**config.mk**
```make
export PLATFORM = ihp-sg13g2
export DESIGN_NAME = lvds_rx_align_ctrl_flat
export DESIGN_NICKNAME = d
export VERILOG_FILES = /design/src/rtl/lvds_rx_pkg.sv /design/src/rtl/lvds_rx_align_ctrl_if.sv /design/src/rtl/lvds_lane_word_mux.sv /design/src/rtl/lvds_rx_align_ctrl.sv /design/src/flat_wrapper.sv
export SDC_FILE = /design/constraint.sdc
export NUM_CORES = 1
export LEC_CHECK = 0
export BUFFER_PORTS_ARGS = -buffer_cell sg13g2_buf_2
export CORE_MARGIN = 22
export CORE_UTILIZATION = 40
export CTS_CLUSTER_SIZE = 6
export DETAILED_ROUTE_END_ITERATION = 16
export HOLD_SLACK_MARGIN = 0.1
export PLACE_DENSITY = 0.77
export SKIP_CTS_REPAIR_TIMING = 1
export SLEW_MARGIN = 20
export SYNTH_ARGS = -nofsm -noshare
export SYNTH_HDL_FRONTEND = slang
export SYNTH_HIERARCHICAL = 1
export SYNTH_SLANG_ARGS = --single-unit
```
**constraint.sdc**
```tcl
create_clock -name I_clk -period 1.75 [get_ports I_clk]
set_input_delay 0.0875 -clock I_clk [delete_from_list [all_inputs] [get_ports I_clk]]
set_output_delay 0.0875 -clock I_clk [all_outputs]
set_load 0.005 [all_outputs]
```
**src/rtl/lvds_rx_pkg.sv**
```systemverilog
// rtl/lvds_rx_pkg.sv - shared types and defaults for the LVDS receive alignment sequencer
package lvds_rx_pkg;

  localparam int NCH_DEF         = 30;
  localparam int DESER_DEF       = 10;
  localparam logic [DESER_DEF-1:0] TRAIN_WORD_DEF = 10'h3F0;
  localparam int PLL_RST_CYC_DEF = 16;
  localparam int LOCK_TO_DEF     = 4096;
  localparam int SETTLE_CYC_DEF  = 8;
  localparam int MATCH_CNT_DEF   = 4;

  typedef enum logic [3:0] {
    ST_IDLE      = 4'd0,
    ST_PLL_RST   = 4'd1,
    ST_WAIT_LOCK = 4'd2,
    ST_CDA_RST   = 4'd3,
    ST_SETTLE    = 4'd4,
    ST_CHECK     = 4'd5,
    ST_SLIP      = 4'd6,
    ST_NEXT      = 4'd7,
    ST_DONE      = 4'd8,
    ST_FAIL      = 4'd9
  } state_e;

  // A sequence is in progress everywhere except the three resting states.
  function automatic logic st_busy(state_e s);
    return !(s inside {ST_IDLE, ST_DONE, ST_FAIL});
  endfunction

  // States in which losing PLL lock forces an automatic restart.
  function automatic logic st_lock_watched(state_e s);
    return s inside {ST_CDA_RST, ST_SETTLE, ST_CHECK, ST_SLIP, ST_NEXT, ST_DONE};
  endfunction

  // Largest of three cycle counts, used to size the shared timer.
  function automatic int max3(int a, int b, int c);
    int m;
    m = (a > b) ? a : b;
    return (m > c) ? m : c;
  endfunction

endpackage

```
**src/rtl/lvds_rx_align_ctrl_if.sv**
```systemverilog
// rtl/lvds_rx_align_ctrl_if.sv - deserializer-side link between the sequencer and the LVDS receiver
interface lvds_rx_align_ctrl_if
  import lvds_rx_pkg::*;
#(
  parameter int NCH   = NCH_DEF,
  parameter int DESER = DESER_DEF
);

  logic                   I_rx_locked;
  logic [NCH*DESER-1:0]   I_rx_data;
  logic                   O_pll_areset;
  logic [NCH-1:0]         O_rx_cda_reset;
  logic [NCH-1:0]         O_rx_cda;

  // Sequencer side: drives PLL reset and per-lane CDA controls.
  modport master (
    input  I_rx_locked,
    input  I_rx_data,
    output O_pll_areset,
    output O_rx_cda_reset,
    output O_rx_cda
  );

  // Deserializer side: supplies lock and parallel words.
  modport slave (
    output I_rx_locked,
    output I_rx_data,
    input  O_pll_areset,
    input  O_rx_cda_reset,
    input  O_rx_cda
  );

endinterface

```
**src/rtl/lvds_lane_word_mux.sv**
```systemverilog
// rtl/lvds_lane_word_mux.sv - registered selection of the word of the lane under test
module lvds_lane_word_mux
  import lvds_rx_pkg::*;
#(
  parameter int NCH   = NCH_DEF,
  parameter int DESER = DESER_DEF
) (
  input  logic                       clk_i,
  input  logic                       rst_n_i,
  input  logic [NCH*DESER-1:0]       data_i,
  input  logic [$clog2(NCH)-1:0]     lane_i,
  output logic [DESER-1:0]           word_o
);

  localparam int LW = $clog2(NCH);

  logic [DESER-1:0] word_d;
  logic [DESER-1:0] word_q;

  // Pick the lane's word out of the flat bus; out-of-range lane yields zero.
  always_comb begin
    word_d = '0;
    for (int k = 0; k < NCH; k++) begin
      if (lane_i == LW'(k)) begin
        word_d = data_i[k*DESER +: DESER];
      end
    end
  end

  // One register stage between the wide bus and the compare logic.
  always_ff @(posedge clk_i or negedge rst_n_i) begin
    if (!rst_n_i) begin
      word_q <= '0;
    end else begin
      word_q <= word_d;
    end
  end

  assign word_o = word_q;

endmodule

```
**src/rtl/lvds_rx_align_ctrl.sv**
```systemverilog
// rtl/lvds_rx_align_ctrl.sv - PLL reset, lock wait and per-lane bit-slip alignment sequencer
module lvds_rx_align_ctrl
  import lvds_rx_pkg::*;
#(
  parameter int               NCH         = NCH_DEF,
  parameter int               DESER       = DESER_DEF,
  parameter logic [DESER-1:0] TRAIN_WORD  = TRAIN_WORD_DEF,
  parameter int               PLL_RST_CYC = PLL_RST_CYC_DEF,
  parameter int               LOCK_TO     = LOCK_TO_DEF,
  parameter int               SETTLE_CYC  = SETTLE_CYC_DEF,
  parameter int               MATCH_CNT   = MATCH_CNT_DEF
) (
  input  logic                 I_clk,
  input  logic                 I_rst_n,
  input  logic                 I_start,
  lvds_rx_align_ctrl_if.master lvds,
  output logic                 O_rx_cda_rdy,
  output logic                 O_busy,
  output logic                 O_fail,
  output logic [NCH-1:0]       O_lane_ok
);

  localparam int LW = $clog2(NCH);
  localparam int SW = $clog2(DESER);
  localparam int MW = $clog2(MATCH_CNT + 1);
  localparam int TW = $clog2(max3(PLL_RST_CYC, LOCK_TO, SETTLE_CYC) + 1);

  state_e          state_q, state_d;
  logic [TW-1:0]   timer_q, timer_d;
  logic [LW-1:0]   lane_q, lane_d;
  logic [SW-1:0]   slip_q, slip_d;
  logic [MW-1:0]   match_q, match_d;
  logic            lane_fail_q, lane_fail_d;
  logic [NCH-1:0]  lane_ok_q, lane_ok_d;
  logic            fail_q, fail_d;

  logic            pll_areset_q, pll_areset_d;
  logic [NCH-1:0]  cda_reset_q, cda_reset_d;
  logic [NCH-1:0]  cda_q, cda_d;
  logic            rdy_q, rdy_d;
  logic            busy_q, busy_d;

  logic [DESER-1:0] lane_word;
  logic [NCH-1:0]   lane_sel;

  lvds_lane_word_mux #(
    .NCH   (NCH),
    .DESER (DESER)
  ) u_word_mux (
    .clk_i   (I_clk),
    .rst_n_i (I_rst_n),
    .data_i  (lvds.I_rx_data),
    .lane_i  (lane_q),
    .word_o  (lane_word)
  );

  // Next state, counters and registered-output decode from the next state.
  always_comb begin
    state_d     = state_q;
    timer_d     = timer_q;
    lane_d      = lane_q;
    slip_d      = slip_q;
    match_d     = match_q;
    lane_fail_d = lane_fail_q;
    lane_ok_d   = lane_ok_q;
    fail_d      = fail_q;

    case (state_q)
      ST_IDLE, ST_DONE, ST_FAIL: begin
        if (I_start) begin
          state_d     = ST_PLL_RST;
          timer_d     = '0;
          lane_d      = '0;
          lane_ok_d   = '0;
          lane_fail_d = 1'b0;
          fail_d      = 1'b0;
        end
      end
      ST_PLL_RST: begin
        if (timer_q == TW'(PLL_RST_CYC - 1)) begin
          state_d = ST_WAIT_LOCK;
          timer_d = '0;
        end else begin
          timer_d = timer_q + TW'(1);
        end
      end
      ST_WAIT_LOCK: begin
        if (lvds.I_rx_locked) begin
          state_d = ST_CDA_RST;
          timer_d = '0;
        end else if (timer_q == TW'(LOCK_TO - 1)) begin
          state_d = ST_FAIL;
          fail_d  = 1'b1;
        end else begin
          timer_d = timer_q + TW'(1);
        end
      end
      ST_CDA_RST: begin
        slip_d  = '0;
        timer_d = '0;
        state_d = ST_SETTLE;
      end
      ST_SETTLE: begin
        if (timer_q == TW'(SETTLE_CYC - 1)) begin
          state_d = ST_CHECK;
          timer_d = '0;
          match_d = '0;
        end else begin
          timer_d = timer_q + TW'(1);
        end
      end
      ST_CHECK: begin
        // The mux output lags the bus by one cycle; SETTLE covers that lag.
        if (lane_word == TRAIN_WORD) begin
          match_d = match_q + MW'(1);
          if (match_q == MW'(MATCH_CNT - 1)) begin
            lane_ok_d[lane_q] = 1'b1;
            state_d           = ST_NEXT;
          end
        end else begin
          state_d = ST_SLIP;
        end
      end
      ST_SLIP: begin
        if (slip_q == SW'(DESER - 1)) begin
          lane_fail_d = 1'b1;
          state_d     = ST_NEXT;
        end else begin
          slip_d  = slip_q + SW'(1);
          timer_d = '0;
          state_d = ST_SETTLE;
        end
      end
      ST_NEXT: begin
        if (lane_q == LW'(NCH - 1)) begin
          if (lane_fail_q) begin
            state_d = ST_FAIL;
            fail_d  = 1'b1;
          end else begin
            state_d = ST_DONE;
          end
        end else begin
          lane_d  = lane_q + LW'(1);
          state_d = ST_CDA_RST;
        end
      end
      default: begin
        state_d = ST_IDLE;
      end
    endcase

    // Losing lock after the PLL came up invalidates every lane: start over.
    if (st_lock_watched(state_q) && !lvds.I_rx_locked) begin
      state_d     = ST_PLL_RST;
      timer_d     = '0;
      lane_d      = '0;
      slip_d      = '0;
      match_d     = '0;
      lane_ok_d   = '0;
      lane_fail_d = 1'b0;
      fail_d      = 1'b0;
    end

    lane_sel     = NCH'(1) << lane_d;
    pll_areset_d = (state_d == ST_PLL_RST);
    busy_d       = st_busy(state_d);
    rdy_d        = (state_d == ST_DONE);
    cda_reset_d  = (state_d == ST_CDA_RST) ? lane_sel : '0;
    // Entering SLIP with the last slip position already used means the lane failed: no pulse.
    cda_d        = ((state_d == ST_SLIP) && (slip_d != SW'(DESER - 1))) ? lane_sel : '0;
  end

  // State register, counters and registered outputs; reset clears all outputs at once.
  always_ff @(posedge I_clk or negedge I_rst_n) begin
    if (!I_rst_n) begin
      state_q      <= ST_IDLE;
      timer_q      <= '0;
      lane_q       <= '0;
      slip_q       <= '0;
      match_q      <= '0;
      lane_fail_q  <= 1'b0;
      lane_ok_q    <= '0;
      fail_q       <= 1'b0;
      pll_areset_q <= 1'b0;
      cda_reset_q  <= '0;
      cda_q        <= '0;
      rdy_q        <= 1'b0;
      busy_q       <= 1'b0;
    end else begin
      state_q      <= state_d;
      timer_q      <= timer_d;
      lane_q       <= lane_d;
      slip_q       <= slip_d;
      match_q      <= match_d;
      lane_fail_q  <= lane_fail_d;
      lane_ok_q    <= lane_ok_d;
      fail_q       <= fail_d;
      pll_areset_q <= pll_areset_d;
      cda_reset_q  <= cda_reset_d;
      cda_q        <= cda_d;
      rdy_q        <= rdy_d;
      busy_q       <= busy_d;
    end
  end

  assign lvds.O_pll_areset   = pll_areset_q;
  assign lvds.O_rx_cda_reset = cda_reset_q;
  assign lvds.O_rx_cda       = cda_q;
  assign O_rx_cda_rdy        = rdy_q;
  assign O_busy              = busy_q;
  assign O_fail              = fail_q;
  assign O_lane_ok           = lane_ok_q;

endmodule
```
**src/flat_wrapper.sv**
```systemverilog
// flat-port wrapper written by rule: the top's interface ports become plain ports
module lvds_rx_align_ctrl_flat import lvds_rx_pkg::*;
#(
  parameter int               NCH         = NCH_DEF,
  parameter int               DESER       = DESER_DEF,
  parameter logic [DESER-1:0] TRAIN_WORD  = TRAIN_WORD_DEF,
  parameter int               PLL_RST_CYC = PLL_RST_CYC_DEF,
  parameter int               LOCK_TO     = LOCK_TO_DEF,
  parameter int               SETTLE_CYC  = SETTLE_CYC_DEF,
  parameter int               MATCH_CNT   = MATCH_CNT_DEF
)
  (I_clk, I_rst_n, I_start, O_rx_cda_rdy, O_busy, O_fail, O_lane_ok, lvds_I_rx_locked, lvds_I_rx_data, lvds_O_pll_areset, lvds_O_rx_cda_reset, lvds_O_rx_cda);
  lvds_rx_align_ctrl_if #(.NCH(NCH), .DESER(DESER)) lvds_i ();
  input  logic I_clk;
  input  logic I_rst_n;
  input  logic I_start;
  output logic O_rx_cda_rdy;
  output logic O_busy;
  output logic O_fail;
  output logic [NCH-1:0] O_lane_ok;
  input wire logic [$bits(lvds_i.I_rx_locked)-1:0] lvds_I_rx_locked;
  input wire logic [$bits(lvds_i.I_rx_data)-1:0] lvds_I_rx_data;
  output wire logic [$bits(lvds_i.O_pll_areset)-1:0] lvds_O_pll_areset;
  output wire logic [$bits(lvds_i.O_rx_cda_reset)-1:0] lvds_O_rx_cda_reset;
  output wire logic [$bits(lvds_i.O_rx_cda)-1:0] lvds_O_rx_cda;
  assign lvds_i.I_rx_locked = lvds_I_rx_locked;
  assign lvds_i.I_rx_data = lvds_I_rx_data;
  assign lvds_O_pll_areset = lvds_i.O_pll_areset;
  assign lvds_O_rx_cda_reset = lvds_i.O_rx_cda_reset;
  assign lvds_O_rx_cda = lvds_i.O_rx_cda;
  lvds_rx_align_ctrl #(.NCH(NCH), .DESER(DESER), .TRAIN_WORD(TRAIN_WORD), .PLL_RST_CYC(PLL_RST_CYC), .LOCK_TO(LOCK_TO), .SETTLE_CYC(SETTLE_CYC), .MATCH_CNT(MATCH_CNT)) u_core (.I_clk(I_clk), .I_rst_n(I_rst_n), .I_start(I_start), .lvds(lvds_i), .O_rx_cda_rdy(O_rx_cda_rdy), .O_busy(O_busy), .O_fail(O_fail), .O_lane_ok(O_lane_ok));
endmodule
```
==> results of run 1 <==
[per-layer routing]
layer   vias up  track usage (%)  part of all wire [%]  routed length [um]
Metal5        -                0                  0.20                 124
Metal4       22             1.10                    11                6660
Metal3      921             20.0                    46               28100
Metal2     5577             28.2                    43               26700
Metal1     5299                -                     -                   -
[cell usage in the layout (no fill, tap or decap), types with 3 or more instances in the layout]
cell type        n
and4_1          13
o21ai_1         90
dfrbpq_1       133
mux2_1          44
a221oi_1        15
a21o_1          17
and2_1          30
nand3_1         62
buf_16          16
a21oi_1         32
or2_1           13
nor4_1           9
nor4_2           7
nor3_2           5
nor3_1          22
nor2b_2          3
buf_1          144
nand2_1         82
nor2b_1         28
and3_1           9
nor2_2           6
a21oi_2          5
or3_1            8
and4_2           3
inv_2            3
nand2b_1        43
nand4_1         51
or4_1           11
inv_1           24
buf_2          431
buf_8           37
nor2_1         111
nand3b_1        20
dlygate4sd3_1   77
buf_4           11
a22oi_1         83
nand2_2          9
[kinds of logic (layout without fill, tap and decap cells)]
family	Yosys count	in the layout	share of synthesized area [%]
AO/OA/AOI/OAI	242	242	15.1
multiplexers	46	46	5.28
flip-flops	134	134	39.6
buffers and inverters	122	743	8.66
AND/OR/NAND/NOR	548	548	31.0
XOR/XNOR	3	3	0.263
[metrics by stage]
stage          setup WS, ns  total power, W  TNS [ns]  hold WS (ns)  cells
2_1_floorplan         0.196         0.00557         0         0.185   1095
3_3_place_gp         0.0277         0.00616         0         0.273   1561
3_5_place_dp        -0.0612         0.00621     -1.29         0.277   1561
4_1_cts             -0.0624          0.0101     -1.45       -0.0293   1616
5_1_grt             -0.0775          0.0106     -1.16         0.101   1716
6_report            0.00344          0.0103         0         0.111   1716
[report_power, final]
group	internal, W	switching [W]
registers	0.00441	0.000108
logic	0.000865	0.00107
clock network	0.00271	0.00113
total	0.00799	0.00231
[worst min-delay path by stage]
stage	slack (ns)	start	end	cells past startpoint
floorplan	0.18	I_rst_n	u_core/O_busy$_DFF_PN0_	0
global placement	0.27	u_core/O_lane_ok[20]$_DFFE_PN0P_	u_core/O_lane_ok[20]$_DFFE_PN0P_	2
detailed placement	0.28	u_core/O_lane_ok[17]$_DFFE_PN0P_	u_core/O_lane_ok[17]$_DFFE_PN0P_	2
CTS	-0.03	lvds_I_rx_data[9]	u_core/u_word_mux/word_o[9]$_DFF_PN0_	3
global route	0.10	lvds_I_rx_data[69]	u_core/u_word_mux/word_o[9]$_DFF_PN0_	5
finish	0.11	lvds_I_rx_data[51]	u_core/u_word_mux/word_o[1]$_DFF_PN0_	5
[critical path, cell delays in order, from the launching register on]
cell,delay (ns)
dfrbpq_1,0.20
buf_2,0.14
nand2b_1,0.12
nand3_1,0.08
buf_4,0.11
buf_1,0.07
mux2_1,0.09
a22oi_1,0.13
or2_1,0.17
inv_2,0.09
buf_1,0.13
nand2_1,0.10
nor3_1,0.15
[flip-flops by register name, indices dropped and copies added, names as in the netlist]
name,flops
u_core/u_word_mux/word_o,10
u_core/lvds.O_rx_cda,30
u_core/O_fail,1
u_core/lane_q,5
u_core/match_q,3
u_core/lvds.O_pll_areset,1
u_core/slip_q,4
u_core/lvds.O_rx_cda_reset,30
u_core/O_busy,1
u_core/lane_fail_q,1
u_core/timer_q,13
u_core/O_rx_cda_rdy,1
u_core/O_lane_ok,30
u_core/state_q,4
[final cells by class]
cell class                 count  area (um^2)  share of cell area, %
timing repair buffer         667         6470                   27.7
clock buffer                  49         1500                   6.45
clock inverter                 6         32.7                  0.140
inverter                      21          120                  0.514
sequential                   134         6570                   28.2
multi-input combinational    839         8630                   37.0
==> summary.txt, run 1 <==
Worst Tran Pin Value: 0.447 ns
cell area after synthesis: 16,600 um^2
die area: 61,200 um^2
RR Endpoint: u_core/lvds.O_rx_cda_reset[22]$_DFF_PN0_
area share of the largest cell type after synthesis: 39.6%
endpoint type of the worst setup path: flop
failing checks: max-fanout violations
CP startpoint: u_core/state_q[0]$_DFF_PN0_
setup violators final: 0
DP Area: 20,200 um^2
# diodes: 0
chip width: 247 um
Post-synth top flop: dfrbpq_1
max-fanout violation count: 1
Total GRT Usage: 12.1%
post-route ant nets: 0
hpwl dp: 48.1 mm
max cap viols: 0
first-pass GRT wire length: 83.1 mm
total wire length: 61.6 mm
clk slew on worst S/H paths: 0.02 ns
Max clock buf depth: 3
share of cells above drive strength 1: 31.5%
Netlist cell types: 41
n_taps: 0
min Tclk post-route: 1.75 ns
CTS tree: built
Max Fanout on Critical Path: 8
H-tree Lvls: 5
synthesized area per cell: 15.1 um^2
Synth Register Bits: 134
top post-synthesis cells by count: dfrbpq_1, nor2_1, o21ai_1
number of fillers in the final layout: 2,134
area leader, netlist: dfrbpq_1
max-slew violation count: 0
worst vdd ir: 9410 uV
die height: 247 um
grt ovf: 0
r2r worst-path depth: 12
Skew-Pair Late Insertion Delay: 0.37 ns
DR WL/cell: 35.9 um
Leak: 1280 nW
Clock Root Buffer: buf_8
pwr dens: 442 nW/um^2
Worst EP required: 1.96 ns
critical path startpoint category: flop
I/O pin total: 398
count leader, synth: dfrbpq_1
Core ar.: 40,700 um^2
r2r setup slk: 0.003 ns
final core area utilization: 57.3%
Final Hold Vio Count: 0
# rows: 53
final setup skew: 0.0116 ns
Starting Density: 40.7%
RePlAce Congestion: 0.671
# clock sinks: 134
antenna violations before repair: 0
largest net degree at the start of global routing: 17
Worst EP arrival: 1.95 ns
status: finished with violations
Post-Synthesis Cells: 1,095
crit path to: u_core/lvds.O_rx_cda_reset[22]$_DFF_PN0_
Synth area leaders: dfrbpq_1, a22oi_1, nor2_1, o21ai_1, mux2_1
fin nets: 2,016
fin crit share: 99.8%
DRT Pass-1 Iters: 6
crit path kind: reg2reg
R2R Path Start: u_core/state_q[0]$_DFF_PN0_
port buffer count: 397
worst min path class: in2reg
DRC viols: 0
Initial DRC Count: 1,285
DR vias/cell: 6.89
Slew HR: 82.2%
fin area: 23,300 um^2
synth-to-layout area growth: 40.8%
yosys warns: 5
number of global-route vias before repair: 10,800
Syn Nets: 1,399
Via Count: 11,800
Achievable Freq: 573 MHz
Num CTS Buffers: 49
sequential area share after synthesis: 39.6%
Note: power is estimated with default switching activity, not from simulation.
==> inputs of run 2 (changes only) <==
- PLACE_DENSITY: 0.77 -> 0.79
- SYNTH_HIERARCHICAL: 1 -> unset
==> summary.txt, run 2 <==
total power: 0.0104 W (+1.3%)
fin area: 24,100 um^2 (+3.2%)
sequential area share after synthesis: 47.4% (+7.8 points)
share of cells above drive strength 1: 30.8% (-0.66 points)
H-tree Lvls: 5 (unchanged)
area share of the largest cell type after synthesis: 47.4% (+7.8 points)
pwr dens: 434 nW/um^2 (-1.8%)
worst path cell trace: buf_1 -> or2_1 -> nor2_1 -> buf_1 -> a22oi_1 -> nand4_1 -> or4_1
yosys warns: 1 (-4)
Starting Density: 40.2% (-0.48 points)
number of global-route vias before repair: 9,308 (-14%)
Final Hold Vio Count: 0 (unchanged)
n_taps: 0 (unchanged)
hpwl dp: 45.8 mm (-4.7%)
fin nets: 2,004 (-0.60%)
CTS tree: built
grt ovf: 0 (unchanged)
first-pass GRT wire length: 75.5 mm (-9.1%)
hold_sp: lvds_I_rx_data[205]
cell area after synthesis: 13,800 um^2 (-16%)
WHS Endpoint: u_core.u_word_mux.word_o[5]$_DFF_PN0_
port buffer count: 397 (unchanged)
Post-Synthesis Cells: 897 (-18%)
Worst EP required: 2.00 ns (+0.04 ns)
Max clock buf depth: 3 (unchanged)
Worst EP arrival: 2.21 ns (+0.26 ns)
Initial DRC Count: 2,421 (+88%)
worst vdd ir: 17,700 uV (+88%)
count leader, synth: a22oi_1
area leader, netlist: dfrbpq_1
max-fanout violation count: 1 (unchanged)
# clock sinks: 134 (unchanged)
Syn Nets: 1,201 (-14%)
commonest non-fill, non-tap cell in the layout: buf_2
Clock Root Buffer: buf_8
Via Count: 13,000 (+9.8%)
I/O pin total: 398 (unchanged)
top layer in use: Metal5
# rows: 49 (-7.5%)
final setup skew: 0.0125 ns (+0.000912 ns)
Netlist cell types: 36 (-12%)
Leak: 929 nW (-27%)
DRC viols: 0 (unchanged)
Crit path max-delay family: simple AND/OR/NAND/NOR gates
synth-to-layout area growth: 73.8%
number of fillers in the final layout: 1,378 (-35%)
Worst Tran Pin Value: 0.619 ns (+0.172 ns)
Core ar.: 34,400 um^2 (-15%)
Synth Register Bits: 134 (unchanged)
antenna violations before repair: 0 (unchanged)
non-filler cells in the finished layout: 1,704 (-0.70%)
DR vias/cell: 7.61 (+11%)
worst min path class: in2reg
worst path bufs/invs: 2 (-3)
dpl ws: 0.00863 ns (+0.0698 ns)
setup violators final: 7 (+7)
commonest non-fill, non-tap cells in the layout: buf_2, dlygate4sd3_1, a22oi_1, dfrbpq_1, buf_1
DR WL/cell: 47.1 um (+31%)
RePlAce Congestion: 0.710 (+5.8%)
r2r worst-path depth: 7 (-5)
DRT Pass-1 Iters: 13 (+7)
Inst Count DP: 1,361 (-13%)
endpoint type of the worst setup path: flop
Metal4 WL: 18.1 mm (+170%)
top post-synthesis cells by count: a22oi_1, dfrbpq_1, nor2_1
post-route ant nets: 0 (unchanged)
cell with the most instances on the worst path: buf_1
synthesized area per cell: 15.4 um^2 (+2.0%)
critical path startpoint category: flop
RSZ-0062 raised after global routing: true
clk slew on worst S/H paths: 0.03 ns (about the same)
die height: 230 um (-7.1%)
max-slew violation count: 0 (unchanged)
crit path kind: reg2reg
status: finished with violations
Crit-path slowest cell: a22oi_1
die area: 52,900 um^2 (-14%)
fin crit share: 112% (+12 points)
Post-synth top flop: dfrbpq_1
failing checks: max-fanout violations, negative setup slack
# diodes: 0 (unchanged)
Hold Path Depth: 4 (-1)
Synth area leaders: dfrbpq_1, a22oi_1, nor2_1, o21ai_1, nand2_1
Slew HR: 75.3% (-6.8 points)
min Tclk post-route: 1.97 ns (+0.219 ns)
DP Area: 17,800 um^2 (-12%)
Metal3 WL: 29.4 mm (+4.6%)
Metal2 wire length: 30.2 mm (+13%)
RR Endpoint: u_core.u_word_mux.word_o[3]$_DFF_PN0_
total wire length: 80.2 mm (+30%)
Achievable Freq: 509 MHz (-11%)
Skew-Pair Late Insertion Delay: 0.38 ns (about the same)
Num CTS Buffers: 49 (unchanged)
final worst setup slack: -0.215 ns (-0.219 ns)
Max Fanout on Critical Path: 8 (unchanged)
largest net degree at the start of global routing: 17 (unchanged)
chip width: 230 um (-7.1%)
r2r setup slk: -0.22 ns (-0.22 ns)
max cap viols: 0 (unchanged)
Largest stage delay, worst path: 0.33 ns (+0.13 ns)
Total GRT Usage: 13.4% (+1.3 points)
R2R Path Start: u_core.lane_q[1]$_DFF_PN0_
run 2: changes by cell type in the layout (fill, tap and decap cells not counted), moves of 13 or more:
cell,delta
nor2b_1,-21
buf_1,-31
nand2_1,-15
nor2_1,-28
and2_1,-18
nand3_1,-30
a22oi_1,+72
nand2b_1,-31
nor3_1,+29
o21ai_1,-23
inv_1,+24
mux2_1,-43
nand3b_1,-13
dlygate4sd3_1,+203
run 2: how the worst max path moves through the flow:
stage | cells past startpoint | to | start
detailed placement | 9 | u_core.O_lane_ok[19]$_DFFE_PN0P_ | u_core.state_q[3]$_DFF_PN0_
finish | 7 | u_core.u_word_mux.word_o[3]$_DFF_PN0_ | u_core.lane_q[1]$_DFF_PN0_
CTS | 9 | u_core.O_lane_ok[20]$_DFFE_PN0P_ | u_core.state_q[3]$_DFF_PN0_
global route | 7 | u_core.u_word_mux.word_o[3]$_DFF_PN0_ | u_core.lane_q[1]$_DFF_PN0_
global placement | 9 | u_core.lvds.O_rx_cda[5]$_DFF_PN0_ | u_core.state_q[1]$_DFF_PN0_
floorplan | 11 | u_core.O_lane_ok[14]$_DFFE_PN0P_ | u_core.lane_q[0]$_DFF_PN0_
run 2: per-layer routing:
layer	vias up	GRT usage, %
Metal1	5003	-
Metal2	5778	31.9
Metal3	1658	21.7
Metal4	533	1.16
Metal5	-	0.0731
run 2: area by class of cell:
type                    count  area [um^2]  share of cell area (%)
repair buffers            839         9560                    39.7
flip-flops and latches    134         6580                    27.3
multi-input cells         634         6160                    25.6
clock buffers              49         1500                    6.25
inverters                  42          229                   0.950
clock inverters             6         32.7                   0.136
run 2: cells by family (layout without fill, tap and decap cells):
logic type / count (synthesis) / in the layout / share of synthesized area (%)
buffers and inverters: 129 / 936 / 8.35
xor gates and xnor gates: 4 / 4 / 0.420
muxes: 1 / 1 / 0.131
and+or+nand+nor: 366 / 366 / 24.0
DFF: 134 / 134 / 47.4
AOI/OAI and AO/OA: 263 / 263 / 19.7
run 2: metrics by stage:
stage	hold WS (ns)	TNS [ns]	utilization [%]
3_5_place_dp	0.277	0	51.7
4_1_cts	-0.0388	-0.00655	56.2
3_3_place_gp	0.274	0	51.7
2_1_floorplan	0.185	0	-
6_report	0.109	-0.649	69.9
5_1_grt	0.0836	-0.718	69.9
run 2: where the power goes:
part | internal [W] | switching (W)
Clock | 0.00272 | 0.00115
Combinational | 0.000976 | 0.00105
Sequential | 0.00442 | 0.000128
Total | 0.00811 | 0.00232
run 2: worst min-delay path, delay by kind of cell:
kind                   cells  cell delay [ns]
AOI/OAI and AO/OA          1             0.05
buffers and inverters      1             0.05
and+or+nand+nor            2             0.22
